File: src/rtl/shift_exec_pipe_pkg.sv
// Shared definitions for the shift execution pipe.
// Holds the datapath/count widths and the operation encodings used by the
// pipeline top (shift_exec_pipe) and the barrel shifter (shift_rotate).
package shift_exec_pipe_pkg;

   localparam int DATA_W = 16;
   localparam int CNT_W  = 4;

   typedef enum logic [1:0] {
      OP_ROL = 2'b00,
      OP_SLL = 2'b01,
      OP_SRA = 2'b10,
      OP_SRL = 2'b11
   } shift_op_e;

endpackage

File: src/rtl/shift_rotate.sv
// Combinational 16-bit barrel shifter / rotator.
// Ports:
//   In  - operand
//   Cnt - shift/rotate amount, 0-15 (0 passes In through for every op)
//   Op  - OP_ROL / OP_SLL / OP_SRA / OP_SRL
//   Out - result
module shift_rotate
   import shift_exec_pipe_pkg::*;
(
   input  logic [DATA_W-1:0] In,
   input  logic [CNT_W-1:0]  Cnt,
   input  shift_op_e         Op,
   output logic [DATA_W-1:0] Out
);

   logic [2*DATA_W-1:0] rol_w;

   always_comb begin
      // Rotating the doubled word left leaves the wrapped result in the top half.
      rol_w = {In, In} << Cnt;
      Out   = In;
      case (Op)
         OP_ROL:  Out = rol_w[2*DATA_W-1:DATA_W];
         OP_SLL:  Out = In << Cnt;
         OP_SRA:  Out = $unsigned($signed(In) >>> Cnt);
         OP_SRL:  Out = In >> Cnt;
         default: Out = In;
      endcase
   end

endmodule

File: src/rtl/shift_exec_pipe.sv
// Two-stage shift execution pipe with valid/ready handshakes on both sides.
// S1 registers the offered op; shift_rotate computes between S1 and S2; S2
// registers the result, which drives out_data/out_rd directly.
// Ports:
//   clk, rst            - clock, synchronous active-high reset
//   in_valid/in_ready   - input handshake; in_data, in_cnt, in_op, in_rd
//   flush               - kills every in-flight op on the next edge
//   out_valid/out_ready - output handshake; out_data, out_rd
//   perf_done/perf_stall - saturating completion / backpressure counters,
//                         present only when SHIFT_PERF_EN is defined
module shift_exec_pipe
   import shift_exec_pipe_pkg::*;
#(
   parameter int RD_W = 3
) (
   input  logic              clk,
   input  logic              rst,
   input  logic              in_valid,
   output logic              in_ready,
   input  logic [DATA_W-1:0] in_data,
   input  logic [CNT_W-1:0]  in_cnt,
   input  logic [1:0]        in_op,
   input  logic [RD_W-1:0]   in_rd,
   input  logic              flush,
   output logic              out_valid,
   input  logic              out_ready,
   output logic [DATA_W-1:0] out_data,
   output logic [RD_W-1:0]   out_rd
`ifdef SHIFT_PERF_EN
   ,
   output logic [15:0]       perf_done,
   output logic [15:0]       perf_stall
`endif
);

   logic              s1_valid_q, s1_valid_d;
   logic [DATA_W-1:0] s1_data_q,  s1_data_d;
   logic [CNT_W-1:0]  s1_cnt_q,   s1_cnt_d;
   shift_op_e         s1_op_q,    s1_op_d;
   logic [RD_W-1:0]   s1_rd_q,    s1_rd_d;
   logic              s2_valid_q, s2_valid_d;
   logic [DATA_W-1:0] s2_data_q,  s2_data_d;
   logic [RD_W-1:0]   s2_rd_q,    s2_rd_d;

   logic              s2_adv, s1_adv, accept, s1_to_s2;
   logic [DATA_W-1:0] shift_res;

   shift_rotate u_shift (
      .In  (s1_data_q),
      .Cnt (s1_cnt_q),
      .Op  (s1_op_q),
      .Out (shift_res)
   );

   assign s2_adv   = !s2_valid_q || out_ready;
   assign s1_adv   = !s1_valid_q || s2_adv;
   assign in_ready = s1_adv && !flush;
   assign accept   = in_valid && in_ready;
   assign s1_to_s2 = s1_valid_q && s2_adv;

   always_comb begin
      s1_valid_d = s1_valid_q;
      s1_data_d  = s1_data_q;
      s1_cnt_d   = s1_cnt_q;
      s1_op_d    = s1_op_q;
      s1_rd_d    = s1_rd_q;
      s2_valid_d = s2_valid_q;
      s2_data_d  = s2_data_q;
      s2_rd_d    = s2_rd_q;

      if (accept) begin
         s1_valid_d = 1'b1;
         s1_data_d  = in_data;
         s1_cnt_d   = in_cnt;
         s1_op_d    = shift_op_e'(in_op);
         s1_rd_d    = in_rd;
      end else if (s1_to_s2) begin
         s1_valid_d = 1'b0;
      end

      // When S2 may advance it either takes S1 or empties.
      if (s2_adv) begin
         s2_valid_d = s1_valid_q;
      end
      if (s1_to_s2) begin
         s2_data_d = shift_res;
         s2_rd_d   = s1_rd_q;
      end

      // Data registers may pick up stale values here; only the valids matter.
      if (flush) begin
         s1_valid_d = 1'b0;
         s2_valid_d = 1'b0;
      end
   end

   always_ff @(posedge clk) begin
      if (rst) begin
         s1_valid_q <= 1'b0;
         s1_data_q  <= '0;
         s1_cnt_q   <= '0;
         s1_op_q    <= OP_ROL;
         s1_rd_q    <= '0;
         s2_valid_q <= 1'b0;
         s2_data_q  <= '0;
         s2_rd_q    <= '0;
      end else begin
         s1_valid_q <= s1_valid_d;
         s1_data_q  <= s1_data_d;
         s1_cnt_q   <= s1_cnt_d;
         s1_op_q    <= s1_op_d;
         s1_rd_q    <= s1_rd_d;
         s2_valid_q <= s2_valid_d;
         s2_data_q  <= s2_data_d;
         s2_rd_q    <= s2_rd_d;
      end
   end

   assign out_valid = s2_valid_q;
   assign out_data  = s2_data_q;
   assign out_rd    = s2_rd_q;

`ifdef SHIFT_PERF_EN
   logic [15:0] perf_done_q,  perf_done_d;
   logic [15:0] perf_stall_q, perf_stall_d;

   always_comb begin
      perf_done_d  = perf_done_q;
      perf_stall_d = perf_stall_q;
      if (s2_valid_q && out_ready && (perf_done_q != 16'hFFFF)) begin
         perf_done_d = perf_done_q + 16'd1;
      end
      if (s2_valid_q && !out_ready && (perf_stall_q != 16'hFFFF)) begin
         perf_stall_d = perf_stall_q + 16'd1;
      end
   end

   always_ff @(posedge clk) begin
      if (rst) begin
         perf_done_q  <= '0;
         perf_stall_q <= '0;
      end else begin
         perf_done_q  <= perf_done_d;
         perf_stall_q <= perf_stall_d;
      end
   end

   assign perf_done  = perf_done_q;
   assign perf_stall = perf_stall_q;
`endif

endmodule

File: config.mk
export PLATFORM = asap7
export DESIGN_NAME = shift_exec_pipe
export DESIGN_NICKNAME = d
export VERILOG_FILES = /design/src/rtl/shift_exec_pipe_pkg.sv /design/src/rtl/shift_rotate.sv /design/src/rtl/shift_exec_pipe.sv
export SDC_FILE = /design/constraint.sdc
export NUM_CORES = 1
export LEC_CHECK = 0
export BUFFER_PORTS_ARGS = -buffer_cell BUFx2_ASAP7_75t_R
export CORE_UTILIZATION = 53
export CORNER = BC
export CTS_BUF_LIST = BUFx8_ASAP7_75t_R
export DETAILED_ROUTE_END_ITERATION = 8
export MAX_ROUTING_LAYER = M5
export PLACE_DENSITY = 0.83
export SKIP_LAST_GASP = 1
export SLEW_MARGIN = 20
export SYNTH_ARGS = -nofsm -noshare
export SYNTH_HDL_FRONTEND = slang
export SYNTH_SLANG_ARGS = --single-unit
File: constraint.sdc
# times in ps, capacitances in fF
create_clock -name clk -period 335 [get_ports clk]
set_input_delay 33.5 -clock clk [delete_from_list [all_inputs] [get_ports clk]]
set_output_delay 33.5 -clock clk [all_outputs]
set_load 2 [all_outputs]
Word-level counts from Yosys, hierarchy flattened
Cells that the tools add are included.
{ "word_totals": {"ff_bits": 46, "latch_bits": 0, "ramBits": 0, "mem_bits_ro": 0, "inputBits": 30, "mem_count": 0} }
{ "op_classes": {"add_sub_neg": 0, "mul": 0, "n_div": 0, "order_cmp": 0, "n_eq_ne": 3, "shift": 4, "muxes": 3, "n_bitwise": 0, "reduce_logical": 11} }
{ "ops": {"columns": ["cell", "n"], "rows": [
  ["16-bit one-hot mux with 4 select lines", 1],
  ["32-bit by 4-bit << shifter with 32-bit output", 1],
  ["16-bit by 4-bit << shifter with 16-bit output", 1],
  ["16-bit by 4-bit right shift with 16-bit output", 1],
  ["16-bit by 4-bit >>> shifter with 16-bit output", 1],
  ["2-bit == test, second input constant", 2],
  ["1-bit logical AND", 3],
  ["1-bit zero test", 3],
  ["2-bit by 1-bit == test with 1-bit output, second input constant", 1],
  ["2-bit zero test", 1],
  ["1-bit logical OR", 2],
  ["1-bit 2-to-1 mux", 2],
  ["2-bit nonzero test", 1],
  ["2-bit OR reduction", 1]
]} }

Longest topological paths before layout
Gate-level depths: netlist of the first run.
{ "depth": {"depth_word": 6, "ltp_mapped": 9} }

Hierarchy
Synthesis of the first run repeated with hierarchy kept, for this count alone.
{ "unflattened": {"hier_cells": 562, "area_unflattened_um2": 61.790} }
{ "by_module_without_submodules": {"columns": ["module", "n_inst", "cells_each", "area_per_inst_um2", "seq_area_each_um2"], "rows": [
  ["shift_rotate", 1, 324, 31.741, 0.000],
  ["shift_exec_pipe", 1, 238, 30.049, 13.414]
]} }

Worst setup path before layout of the first run
Ideal clock, no wire load.
{ "synth_path": {"path_kind": "reg-to-reg", "start": "register s1_cnt_q[1]", "end": "register s2_data_q[1] (netlist: out_data[1])", "t_arrival_ps": 197.4, "t_required_ps": 321.7, "setup_slack_ps": 124.3, "path_stages_with_launch": 8, "period_less_slack_ps": 210.7, "path_cell_list": "DFFHQNx1 > BUFx6f > OR2x2 > OA211x2 > OR5x1 > OA211x2 > OA221x2 > AOI221x1"} }
{ "synth_between": {"elab_chain_len": 2, "word_cells_on_any_way": 5} }
{ "synth_lines": {"columns": ["element", "line_no", "source"], "rows": [
  ["start, declared", "shift_exec_pipe.sv:38", "logic [CNT_W-1:0] s1_cnt_q, s1_cnt_d;"],
  ["start signal, assigned", "shift_exec_pipe.sv:110", "s1_cnt_q <= s1_cnt_d;"],
  ["16-bit by 4-bit right shift with 16-bit output (tied with other cells)", "shift_rotate.sv:26", "OP_SRL: Out = In >> Cnt;"],
  ["16-bit one-hot mux with 4 select lines *", "shift_rotate.sv:22", "case (Op)"],
  ["end signal, assigned", "shift_exec_pipe.sv:114", "s2_data_q <= s2_data_d;"],
  ["end, declared", "shift_exec_pipe.sv:42", "logic [DATA_W-1:0] s2_data_q, s2_data_d;"]
]} }
Every way passes the cells marked *; elsewhere a longest branch is shown, timed or not.
A chain may end at the register's enable or synchronous reset.

Final worst setup path of the first run
{ "layout_path": {"start": "register s1_cnt_q[0]", "end": "register s2_data_q[1] (netlist: out_data[1])"} }
Same word-level chain as after synthesis.

==> reports/summary.txt, run 1 <==
Initial core utilization = 0.548
Pins Over Slew Limit = 0
Setup violators final = 0
Synth Warn # = 1
# DRC = 0
Netlist cell types = 35
Final setup skew = 2.77 ps
Clock Sink Count = 46
Nets = 554
Post-synthesis compound-gate area fraction = 0.475
First-pass GRT wire length = 2.21 mm
Dominant cells by area after synthesis = DFFHQNx1, OA211x2, AO21x1
Post-synthesis xor/xnor area fraction = 0
Row cnt = 38
Critical Path AT = 286 ps
Routed vias = 5,128
Ant diodes = 0
Worst Hold Path Cells = 2
Element type at the critical path end = flip-flop
Maximum fanout along the worst path = 23
Worst-path clk slew = 15 ps
Setup_tns = 0 ps
Post-layout min period = 261 ps
Root Buffer Master = BUFx8
Leakage power = 39.4 nW
Relative slew slack = 0.531
Final period utilization = 0.780
Gr usage total = 0.135
Fmax = 3830 MHz
RSZ-0062 raised after global routing = no
Fraction of layout cells with a size suffix above 1 = 0.415
H-tree levels = 2
Synth top area share = 0.226
Die width = 12.6 microns
Synth-to-layout area growth = 6.92%
Die Y = 12.6 microns
Vias in the first global route = 4,403
Post-route core utilization = 0.586
DP HPWL = 1.07 mm
Worst hold path class = primary input to flip-flop
Final ANT Viol Nets = 0
Hold-fix buffers, CTS = 0
Simple-gate share of the synthesized area = 0.205
Largest net degree at the start of global routing = 47
RR Startpoint = s1_cnt_q[0]
Largest family of logic cells by synthesized area = compound AO/OA/AOI/OAI gates
Vias per cell = 8.53
IO buf count = 50
Resize count post-CTS = 0
Syn Inst Count = 508
Die ar. = 158 sq um
Critical path class = flip-flop to flip-flop
Sequential share of the synthesized area = 0.226
Max Root-Sink Buffers = 2
Top_reg_cell synth = DFFHQNx1
Floorplan core area = 108 sq um
Number of detailed-route iterations in the first pass = 4
CP Launch Point = s1_cnt_q[0]
Tightest Pin Transition = 150 ps
Max VDD drop = 6.68 mV
FF-to-FF path depth = 6
Adder-Cell Fraction of Synth Area = 0
Seq cells post-synth = 46
GRT Residual Overflow = 0
Worst endpoint required time = 359 ps
Final WL = 1.41 mm
Final hold vios = 0
Hold Path Origin = in_data[8]
Pwr dens = 10,000 nW/um^2
Syn avg cell area = 0.117 sq um
WL/cell = 2.35 microns
Mapped Nets = 538
Post-CTS Setup Bufs = 0
Max_cap viols = 0
Asr flop ratio synth = 0
Status = finished clean
Cell area after synthesis = 59.2 sq um
Io pins = 51
GPL Wtd Cong = 0.733
Type of origin of the critical path = flip-flop
CTS Buf Count = 5
Post-synth top area cell = DFFHQNx1
1st-iter DRT viols = 144
Clk Latency, worst-skew pair = 38 ps
CTS tree = done
[registers in the layout, summed over array words and instances, names as in the netlist]
signal      flops
s1_op_q         2
s1_valid_q      1
s1_rd_q         3
s1_data_q      16
out_data       16
out_rd          3
s1_cnt_q        4
out_valid       1
[path summary, 6_finish.rpt]
check / endpoint / slack [ps]
max: out_data[1] / 74
min: s1_data_q[8] / 14
max reg2reg: out_data[1] / 74
min reg2reg: out_data[13] / 43
[synthesized netlist by cell type (13+ instances only)]
cell	number
AO22x1	18
AO21x1	62
BUFx2	44
DFFHQNx1	46
INVx1	41
NAND2x1	25
AND3x1	13
OR3x1	22
OA211x2	64
OA21x2	33
NOR2x1	14
OR2x2	17
AND2x2	27
[layout make-up]
class	count	area (sq um)
multi-input cells	371	40.2
fillers	578	44.7
clock inverters	2	0.102
well taps	76	2.22
clock buffers	6	1.05
flip-flops and latches	46	13.4
repair buffers	58	4.46
inverters	42	1.85
[worst max-delay path, cell delays in order (launching register included)]
cell and delay (ps):
DFFHQNx1 42, INVx1 48, OA211x2 58, OR4x1 27
OA211x2 30, OA221x2 28, AOI221x1 12
[cells in the final DEF, fill, tap and decap left out, drive strengths merged, types with 7 or more instances in the layout]
master  synthesis  routed
OA21           33      33
BUF            49      64
AO21           62      62
INV            42      44
AO22           18      18
OA211          64      64
NOR2           14      14
NAND2          25      25
OR3            22      22
AOI21          10      10
OAI21           7       7
AOI221          9       9
DFFHQN         46      46
AOI22           8       8
AND3           13      13
OR2            17      17
AND2           27      27
[routing by layer]
metal | routed length, microns | part of all wire | GRT usage | up-vias
M7 | 0 | 0 | - | -
M6 | 0 | 0 | - | 0
M5 | 38 | 0.027 | 0.0219 | 0
M4 | 222 | 0.16 | 0.0298 | 58
M3 | 660 | 0.47 | 0.199 | 527
M2 | 492 | 0.35 | 0.255 | 2623
M1 | - | - | - | 1920
[cell families after synthesis]
| group | Yosys count |
|---|---|
| AND/OR/NAND/NOR | 133 |
| AO/OA/AOI/OAI | 238 |
| buffers and inverters | 91 |
| flip-flops | 46 |
[power by group]
group / leakage [nW] / total, mW / internal [mW] / switching, mW
Sequential: 7.48 / 0.239 / 0.223 / 0.0165
Clock: 0.962 / 0.153 / 0.0828 / 0.0700
Combinational: 30.9 / 0.244 / 0.117 / 0.127
[metrics by stage]
stage               power, mW  area (sq um)  hold slack [ps]  instances  worst slack (ps)
floorplan               0.455          59.2             40.7        508               124
global placement        0.484          62.2             42.2        593              82.2
detailed placement      0.486          62.2             42.2        593              81.7
CTS                     0.633          63.3             15.4        601              77.6
global route            0.649          63.3             13.7        601              68.5
finish                  0.636          63.3             14.5        601              73.6
Power figures use the tool's default switching activity.
==> run 2, diff against run 1 <==
PLACE_DENSITY = 0.86   (was 0.83)
clock period = 240 ps   (was 335 ps; I/O delays follow)
==> run 2 against run 1 <==
  * Final cell count increased by 2.7%
  * Sequential power up 38%
  * Hold slack got worse by 11 ps
  * Largest cell class unchanged
  * Highest routed layer unchanged
==> reports/summary.txt, run 2 (synthesized netlist as in run 1, its figures left out) <==
First-pass GRT wire length = 2.32 mm (+5.0%)
Setup violators final = 0 (unchanged)
Pre-CTS WS = 13.8 ps (-67.9 ps)
IO buf count = 50 (unchanged)
Resize count post-CTS = 0 (unchanged)
Max_cap viols = 0 (unchanged)
H-tree levels = 2 (unchanged)
Max Root-Sink Buffers = 2 (unchanged)
Worst path top cell family by delay = compound AO/OA/AOI/OAI gates
Critical path class = flip-flop to flip-flop
Vias per cell = 8.51 (-0.28%)
Clock Sink Count = 46 (unchanged)
Io pins = 51 (unchanged)
Nets = 570 (+2.9%)
Row cnt = 38 (unchanged)
RR Startpoint = s1_cnt_q[1]
Gr usage total = 0.142 (+0.00671)
Commonest cells after routing, fill and taps aside = OA211x2, AO21x1, BUFx2, DFFHQNx1, INVx1
Setup_tns = 0 ps (unchanged)
Worst-path clk slew = 17 ps (+2 ps)
WL/cell = 2.40 microns (+1.9%)
Worst reg2reg setup slack = 5 ps (-68 ps)
Ant diodes = 0 (unchanged)
Buffers and inverters on the worst path = 1 (unchanged)
Max VDD drop = 6.40 mV (-4.1%)
Post-CTS Setup Bufs = 0 (unchanged)
Worst endpoint required time = 265 ps (-95 ps)
Die ar. = 158 sq um (unchanged)
Die Y = 12.6 microns (unchanged)
Slowest cell on the critical path = DFFHQNx1
Status = finished clean
Die width = 12.6 microns (unchanged)
Hold Path End = s1_data_q[9]
CTS tree = done
Type of origin of the critical path = flip-flop
RSZ-0062 raised after global routing = no
Fraction of layout cells with a size suffix above 1 = 0.433 (+0.0173)
Non-filler cells, final = 617 (+2.7%)
Placed cell area = 63.7 sq um (+2.4%)
DP HPWL = 1.13 mm (+5.6%)
GPL Wtd Cong = 0.712 (-2.9%)
Number of detailed-route iterations in the first pass = 4 (unchanged)
FF-to-FF path depth = 7 (+1)
Worst hold path class = primary input to flip-flop
Floorplan core area = 108 sq um (unchanged)
Root Buffer Master = BUFx8
Final ANT Viol Nets = 0 (unchanged)
# DRC = 0 (unchanged)
Final hold vios = 0 (unchanged)
FF+latch area = 13.4 sq um (unchanged)
Filler Cell Count = 539 (-6.7%)
Final setup skew = 3.28 ps (+0.511 ps)
Final period utilization = 0.978 (+0.198)
Area of the multi-input gates = 40.2 sq um (unchanged)
Pwr dens = 13,700 nW/um^2 (+37%)
Pins Over Slew Limit = 0 (unchanged)
Hold Path Origin = in_data[9]
CP max stage delay = 44 ps (-14 ps)
Largest net degree at the start of global routing = 35 (-26%)
Clk Latency, worst-skew pair = 39 ps (about the same)
Relative slew slack = 0.702 (+0.171)
Critical Path AT = 259 ps (-26 ps)
Post-layout min period = 235 ps (-26.6 ps)
CP Cell Sequence = BUFx6f > OR2x2 > OA211x2 > OR5x1 > OA211x2 > OA221x2 > AOI221x1
Most Frequent Cell on Critical Path = OA211x2
Vias in the first global route = 4,595 (+4.4%)
Fmax = 4260 MHz (+11%)
Routed vias = 5,250 (+2.4%)
R2R Path End = out_data[1]
Final WL = 1.48 mm (+4.6%)
Tightest Pin Transition = 95.3 ps (-54.8 ps)
GRT Residual Overflow = 0 (unchanged)
Worst Slack Setup Final = 5.27 ps (-68.4 ps)
Element type at the critical path end = flip-flop
Initial core utilization = 0.548 (unchanged)
Maximum fanout along the worst path = 19 (-17%)
Commonest non-fill, non-tap cell in the layout = OA211x2
Leakage power = 41.0 nW (+4.1%)
1st-iter DRT viols = 225 (+56%)
Worst Hold Path Cells = 2 (unchanged)
Hold-fix buffers, CTS = 0 (unchanged)
Cell area after layout = 64.8 sq um (+2.3%)
Dpl cells = 609 (+2.7%)
Synth-to-layout area growth = 9.35%
CTS Buf Count = 5 (unchanged)
-- run 2: changes by cell type in the layout (fill, tap and decap cells not counted) --
| cell | before | now |
|---|---|---|
| INVx2 | 2 | 1 |
| BUFx3 | 6 | 20 |
| BUFx6f | 2 | 4 |
| INVx3 | 0 | 1 |
| BUFx8 | 6 | 5 |
| INVx4 | 0 | 1 |
-- run 2: worst max path at each step --
stage,startpoint,to,cells past startpoint
2_1_floorplan,s1_cnt_q[1],out_data[1],7
3_3_place_gp,s1_cnt_q[1],out_data[1],7
3_5_place_dp,s1_cnt_q[1],out_data[1],7
4_1_cts,s1_cnt_q[1],out_data[1],7
5_1_grt,s1_cnt_q[1],out_data[1],7
6_report,s1_cnt_q[1],out_data[1],7
-- run 2: power by group --
part           switching, mW  internal (mW)
Sequential            0.0176          0.311
Clock                  0.105          0.100
Combinational          0.187          0.170
Total                  0.309          0.581
-- run 2: metrics by stage --
stage / power, mW / util / hold WS (ps)
6_report: 0.890 / 0.600 / 3.98
3_5_place_dp: 0.687 / 0.590 / 42.6
3_3_place_gp: 0.683 / 0.590 / 42.2
2_1_floorplan: 0.635 / - / 33.2
4_1_cts: 0.885 / 0.600 / 5.06
5_1_grt: 0.908 / 0.600 / 3.81
-- run 2: routing by layer --
metal | wire (microns) | global-route usage | vias up
M7 | 0 | - | -
M6 | 0 | - | 0
M5 | 38 | 0.0221 | 0
M4 | 225 | 0.0340 | 48
M3 | 703 | 0.212 | 502
M2 | 511 | 0.262 | 2748
M1 | - | - | 1952
-- run 2: layout make-up --
cell class	instances	share of cell area
clock buffer	5	0.0135
sequential	46	0.207
multi-input combinational	371	0.621
tap	76	0.0342
inverter	42	0.0286
timing repair buffer	74	0.0923
clock inverter	3	0.00315
-- run 2: worst register-to-register path: cells and delay by family, from the launching register on --
family / cells / stage delay, ps
buf+inv: 1 / 23
flops: 1 / 44
compound gates: 4 / 98
simple gates: 2 / 58
==> run 3, diff against run 2 <==
CTS_BUF_LIST = not set   (was BUFx8_ASAP7_75t_R)
PLACE_DENSITY = 0.83   (was 0.86)
SYNTH_HIERARCHICAL = 1   (was not set)
SYNTH_MINIMUM_KEEP_SIZE = 0   (was not set)
clock period = 220 ps   (was 240 ps; I/O delays follow)
==> run 3 against run 2 <==
  * Sequential power increased by 4%
  * Core utilization increased by 5.6 points
  * Clock skew increased by 0.061 ps
  * The flow now finishes with violations (setup timing)
  * Wire length increased by 2.6%
  * Hold slack got worse by 3.2 ps
  * Sequential share of layout area decreased by 2.6 points
  * Count of clock-buffer cells in the layout increased by 2
  * Largest power group unchanged
  * Register-to-register slack got worse by 31 ps
  * Setup slack got worse by 31 ps
  * Flip-flop and latch count unchanged
  * Clock power about the same
  * Final cell count increased by 20%
==> reports/summary.txt, run 3 <==
Max_cap viols = 0 (unchanged)
WL/cell = 2.05 microns (-15%)
Netlist cell types = 35 (unchanged)
Max Root-Sink Buffers = 2 (unchanged)
Setup_tns = -338 ps (-338 ps)
GRT Residual Overflow = 0 (unchanged)
Filler Cell Count = 537 (-0.37%)
Syn Inst Count = 562 (+11%)
Floorplan core area = 113 sq um (+4.7%)
1st-iter DRT viols = 190 (-16%)
Row cnt = 39 (+2.6%)
Pwr dens = 12,600 nW/um^2 (-8.0%)
# DRC = 0 (unchanged)
Slowest cell on the critical path = DFFHQNx1
Clk Latency, worst-skew pair = 44 ps (+6 ps)
Leakage power = 54.9 nW (+34%)
Worst endpoint required time = 262 ps (-3 ps)
Most common cell in the netlist = OA211x2
Setup violators final = 16 (+16)
Die width = 12.8 microns (+1.8%)
Worst path top cell family by delay = compound AO/OA/AOI/OAI gates
Vias in the first global route = 5,196 (+13%)
Synth Warn # = 33 (+32)
Final WL = 1.52 mm (+2.6%)
P_sw = 0.302 mW (-2.4%)
Comb pwr share = 0.416 (+0.016)
Worst hold path class = primary input to flip-flop
Worst Slack Setup Final = -25.9 ps (-31.2 ps)
Root Buffer Master = BUFx4
CP Depth = 10 (+3)
RSZ-0062 raised after global routing = yes
Failing checks = setup timing
Fmax = 4070 MHz (-4.5%)
Post-layout min period = 246 ps (+11.2 ps)
CTS Buf Count = 5 (unchanged)
CTS tree = done
Synth top area share = 0.217 (-0.00935)
Fraction of layout cells with a size suffix above 1 = 0.511 (+0.0780)
Seq cells post-synth = 46 (unchanged)
Pre-CTS WS = -31.5 ps (-45.3 ps)
Internal power = 0.636 mW (+9.4%)
Pins Over Slew Limit = 0 (unchanged)
Mapped Nets = 592 (+10%)
Initial core utilization = 0.546 (-0.00225)
Relative slew slack = 0.723 (+0.0210)
Sequential share of the synthesized area = 0.217 (-0.00935)
Wire length on M4 = 179 microns (-20%)
First-pass GRT wire length = 2.40 mm (+3.6%)
Most Frequent Cell on Critical Path = OA211x2
Cell area after synthesis = 61.8 sq um (+4.3%)
Commonest non-fill, non-tap cell in the layout = OA211x2
Critical path class = flip-flop to flip-flop
M2 wire length = 524 microns (+2.5%)
Synth-to-layout area growth = 20.0%
Element type at the critical path end = flip-flop
Die Y = 12.8 microns (+1.8%)
CP max stage delay = 44 ps (about the same)
Post-synth top area cell = DFFHQNx1
DP HPWL = 1.14 mm (+1.3%)
Routed vias = 5,789 (+10%)
DR WL M3 = 780 microns (+11%)
Vias per cell = 7.80 (-8.3%)
FF-to-FF path depth = 10 (+3)
Dominant cells by area after synthesis = DFFHQNx1, OA211x2, OR3x1
Type of origin of the critical path = flip-flop
Final ANT Viol Nets = 0 (unchanged)
Number of detailed-route iterations in the first pass = 4 (unchanged)
Final period utilization = 1.12 (+0.140)
Commonest cells after routing, fill and taps aside = OA211x2, BUFx3, INVx1, OR3x1, BUFx2
Status = finished, violations left
Switching share of power = 0.322 (-0.0253)
Max VDD drop = 6.50 mV (+1.5%)
Top_reg_cell synth = DFFHQNx1
Sequential power share = 0.365 (-0.004)
Nets = 693 (+22%)
Asr flop ratio synth = 0 (unchanged)
Largest net degree at the start of global routing = 45 (+29%)
Worst Hold Path Cells = 3 (+1)
IO buf count = 50 (unchanged)
Die ar. = 164 sq um (+3.6%)
GPL Wtd Cong = 0.711 (-0.13%)
Final hold vios = 0 (unchanged)
Final setup skew = 3.34 ps (+0.0606 ps)
Critical Path AT = 288 ps (+29 ps)
Io pins = 51 (unchanged)
Top cells by count, synth = OA211x2, INVx1, OR3x1, DFFHQNx1, BUFx2
Ant diodes = 0 (unchanged)
Gr usage total = 0.142 (about the same)
Clock Sink Count = 46 (unchanged)
Syn avg cell area = 0.110 sq um (-5.7%)
Pwr Total = 0.937 mW (+5.3%)
Buffers and inverters on the worst path = 2 (+1)
CP Cell Sequence = INVx2 > BUFx6f > OR2x2 > OA211x2 > AO22x1 > AND2x2 > AO221x1 > OA22x2 > OR3x1 > OA211x2
Clock share of power = 0.219 (-0.012)
Worst-path clk slew = 21 ps (+4 ps)
Maximum fanout along the worst path = 8 (-11)
Tightest Pin Transition = 88.6 ps (-6.72 ps)
Worst hold slack = 0.751 ps (-3.22 ps)
H-tree levels = 2 (unchanged)
run 3: what timing repair did:
item	4_1_cts	5_1_grt
pin swaps	23	26
endpoints found under the setup margin	17	17
endpoints found under the hold margin	2	1
hold buffers	1	1
setup buffers	12	2
cloned	3	1
resized for setup	14	8
run 3: final timing paths:
path	slack [ps]	to	from
worst max-delay path	-26	out_data[13]	s1_cnt_q[0]
worst min-delay path	0.8	s1_data_q[5]	in_data[5]
worst max register to register	-26	out_data[13]	s1_cnt_q[0]
worst min register to register	51	out_data[7]	out_data[7]
run 3: kinds of logic after synthesis:
| logic type | share of synthesized area |
|---|---|
| compound gates | 0.376 |
| buf+inv | 0.125 |
| simple gates | 0.282 |
| flops | 0.217 |
run 3: layer usage:
metal / global-route usage / vias to the layer above / part of all wire
M7: - / - / 0
M5: 0.0191 / 0 / 0.022
M4: 0.0209 / 57 / 0.12
M3: 0.239 / 527 / 0.51
M2: 0.245 / 2975 / 0.35
M1: - / 2230 / -
M6: - / 0 / 0
run 3: area by class of cell:
| cell class | instances | area (sq um) | share of cell area |
|---|---|---|---|
| clock inverters | 1 | 0.102 | 0.00138 |
| flip-flops and latches | 46 | 13.4 | 0.181 |
| inverters | 71 | 3.24 | 0.0436 |
| repair buffers | 148 | 13.3 | 0.179 |
| multi-input cells | 391 | 41.1 | 0.554 |
| well taps | 78 | 2.27 | 0.0307 |
| clock buffers | 7 | 0.816 | 0.0110 |
run 3: worst register-to-register path: cells and delay by family (launching register included):
kind | cells | stage delay [ps]
buf+inv | 2 | 36
compound gates | 5 | 113
simple gates | 3 | 52
flops | 1 | 44
run 3: stage by stage:
stage                     instances   util  instance area, sq um
after floorplan                 562      -                  62.0
final                           742  0.655                  74.2
after global placement          714  0.626                  70.9
after detailed placement        714  0.626                  70.9
after CTS                       738  0.650                  73.6
after global routing            742  0.655                  74.2
run 3: power by group through the flow:
stage / Combinational [mW] / Clock [mW] / Sequential, mW
2_1_floorplan: 0.290 / 0 / 0.355
3_3_place_gp: 0.364 / 0 / 0.355
3_5_place_dp: 0.368 / 0 / 0.355
4_1_cts: 0.381 / 0.205 / 0.343
5_1_grt: 0.401 / 0.212 / 0.343
6_report: 0.390 / 0.205 / 0.343
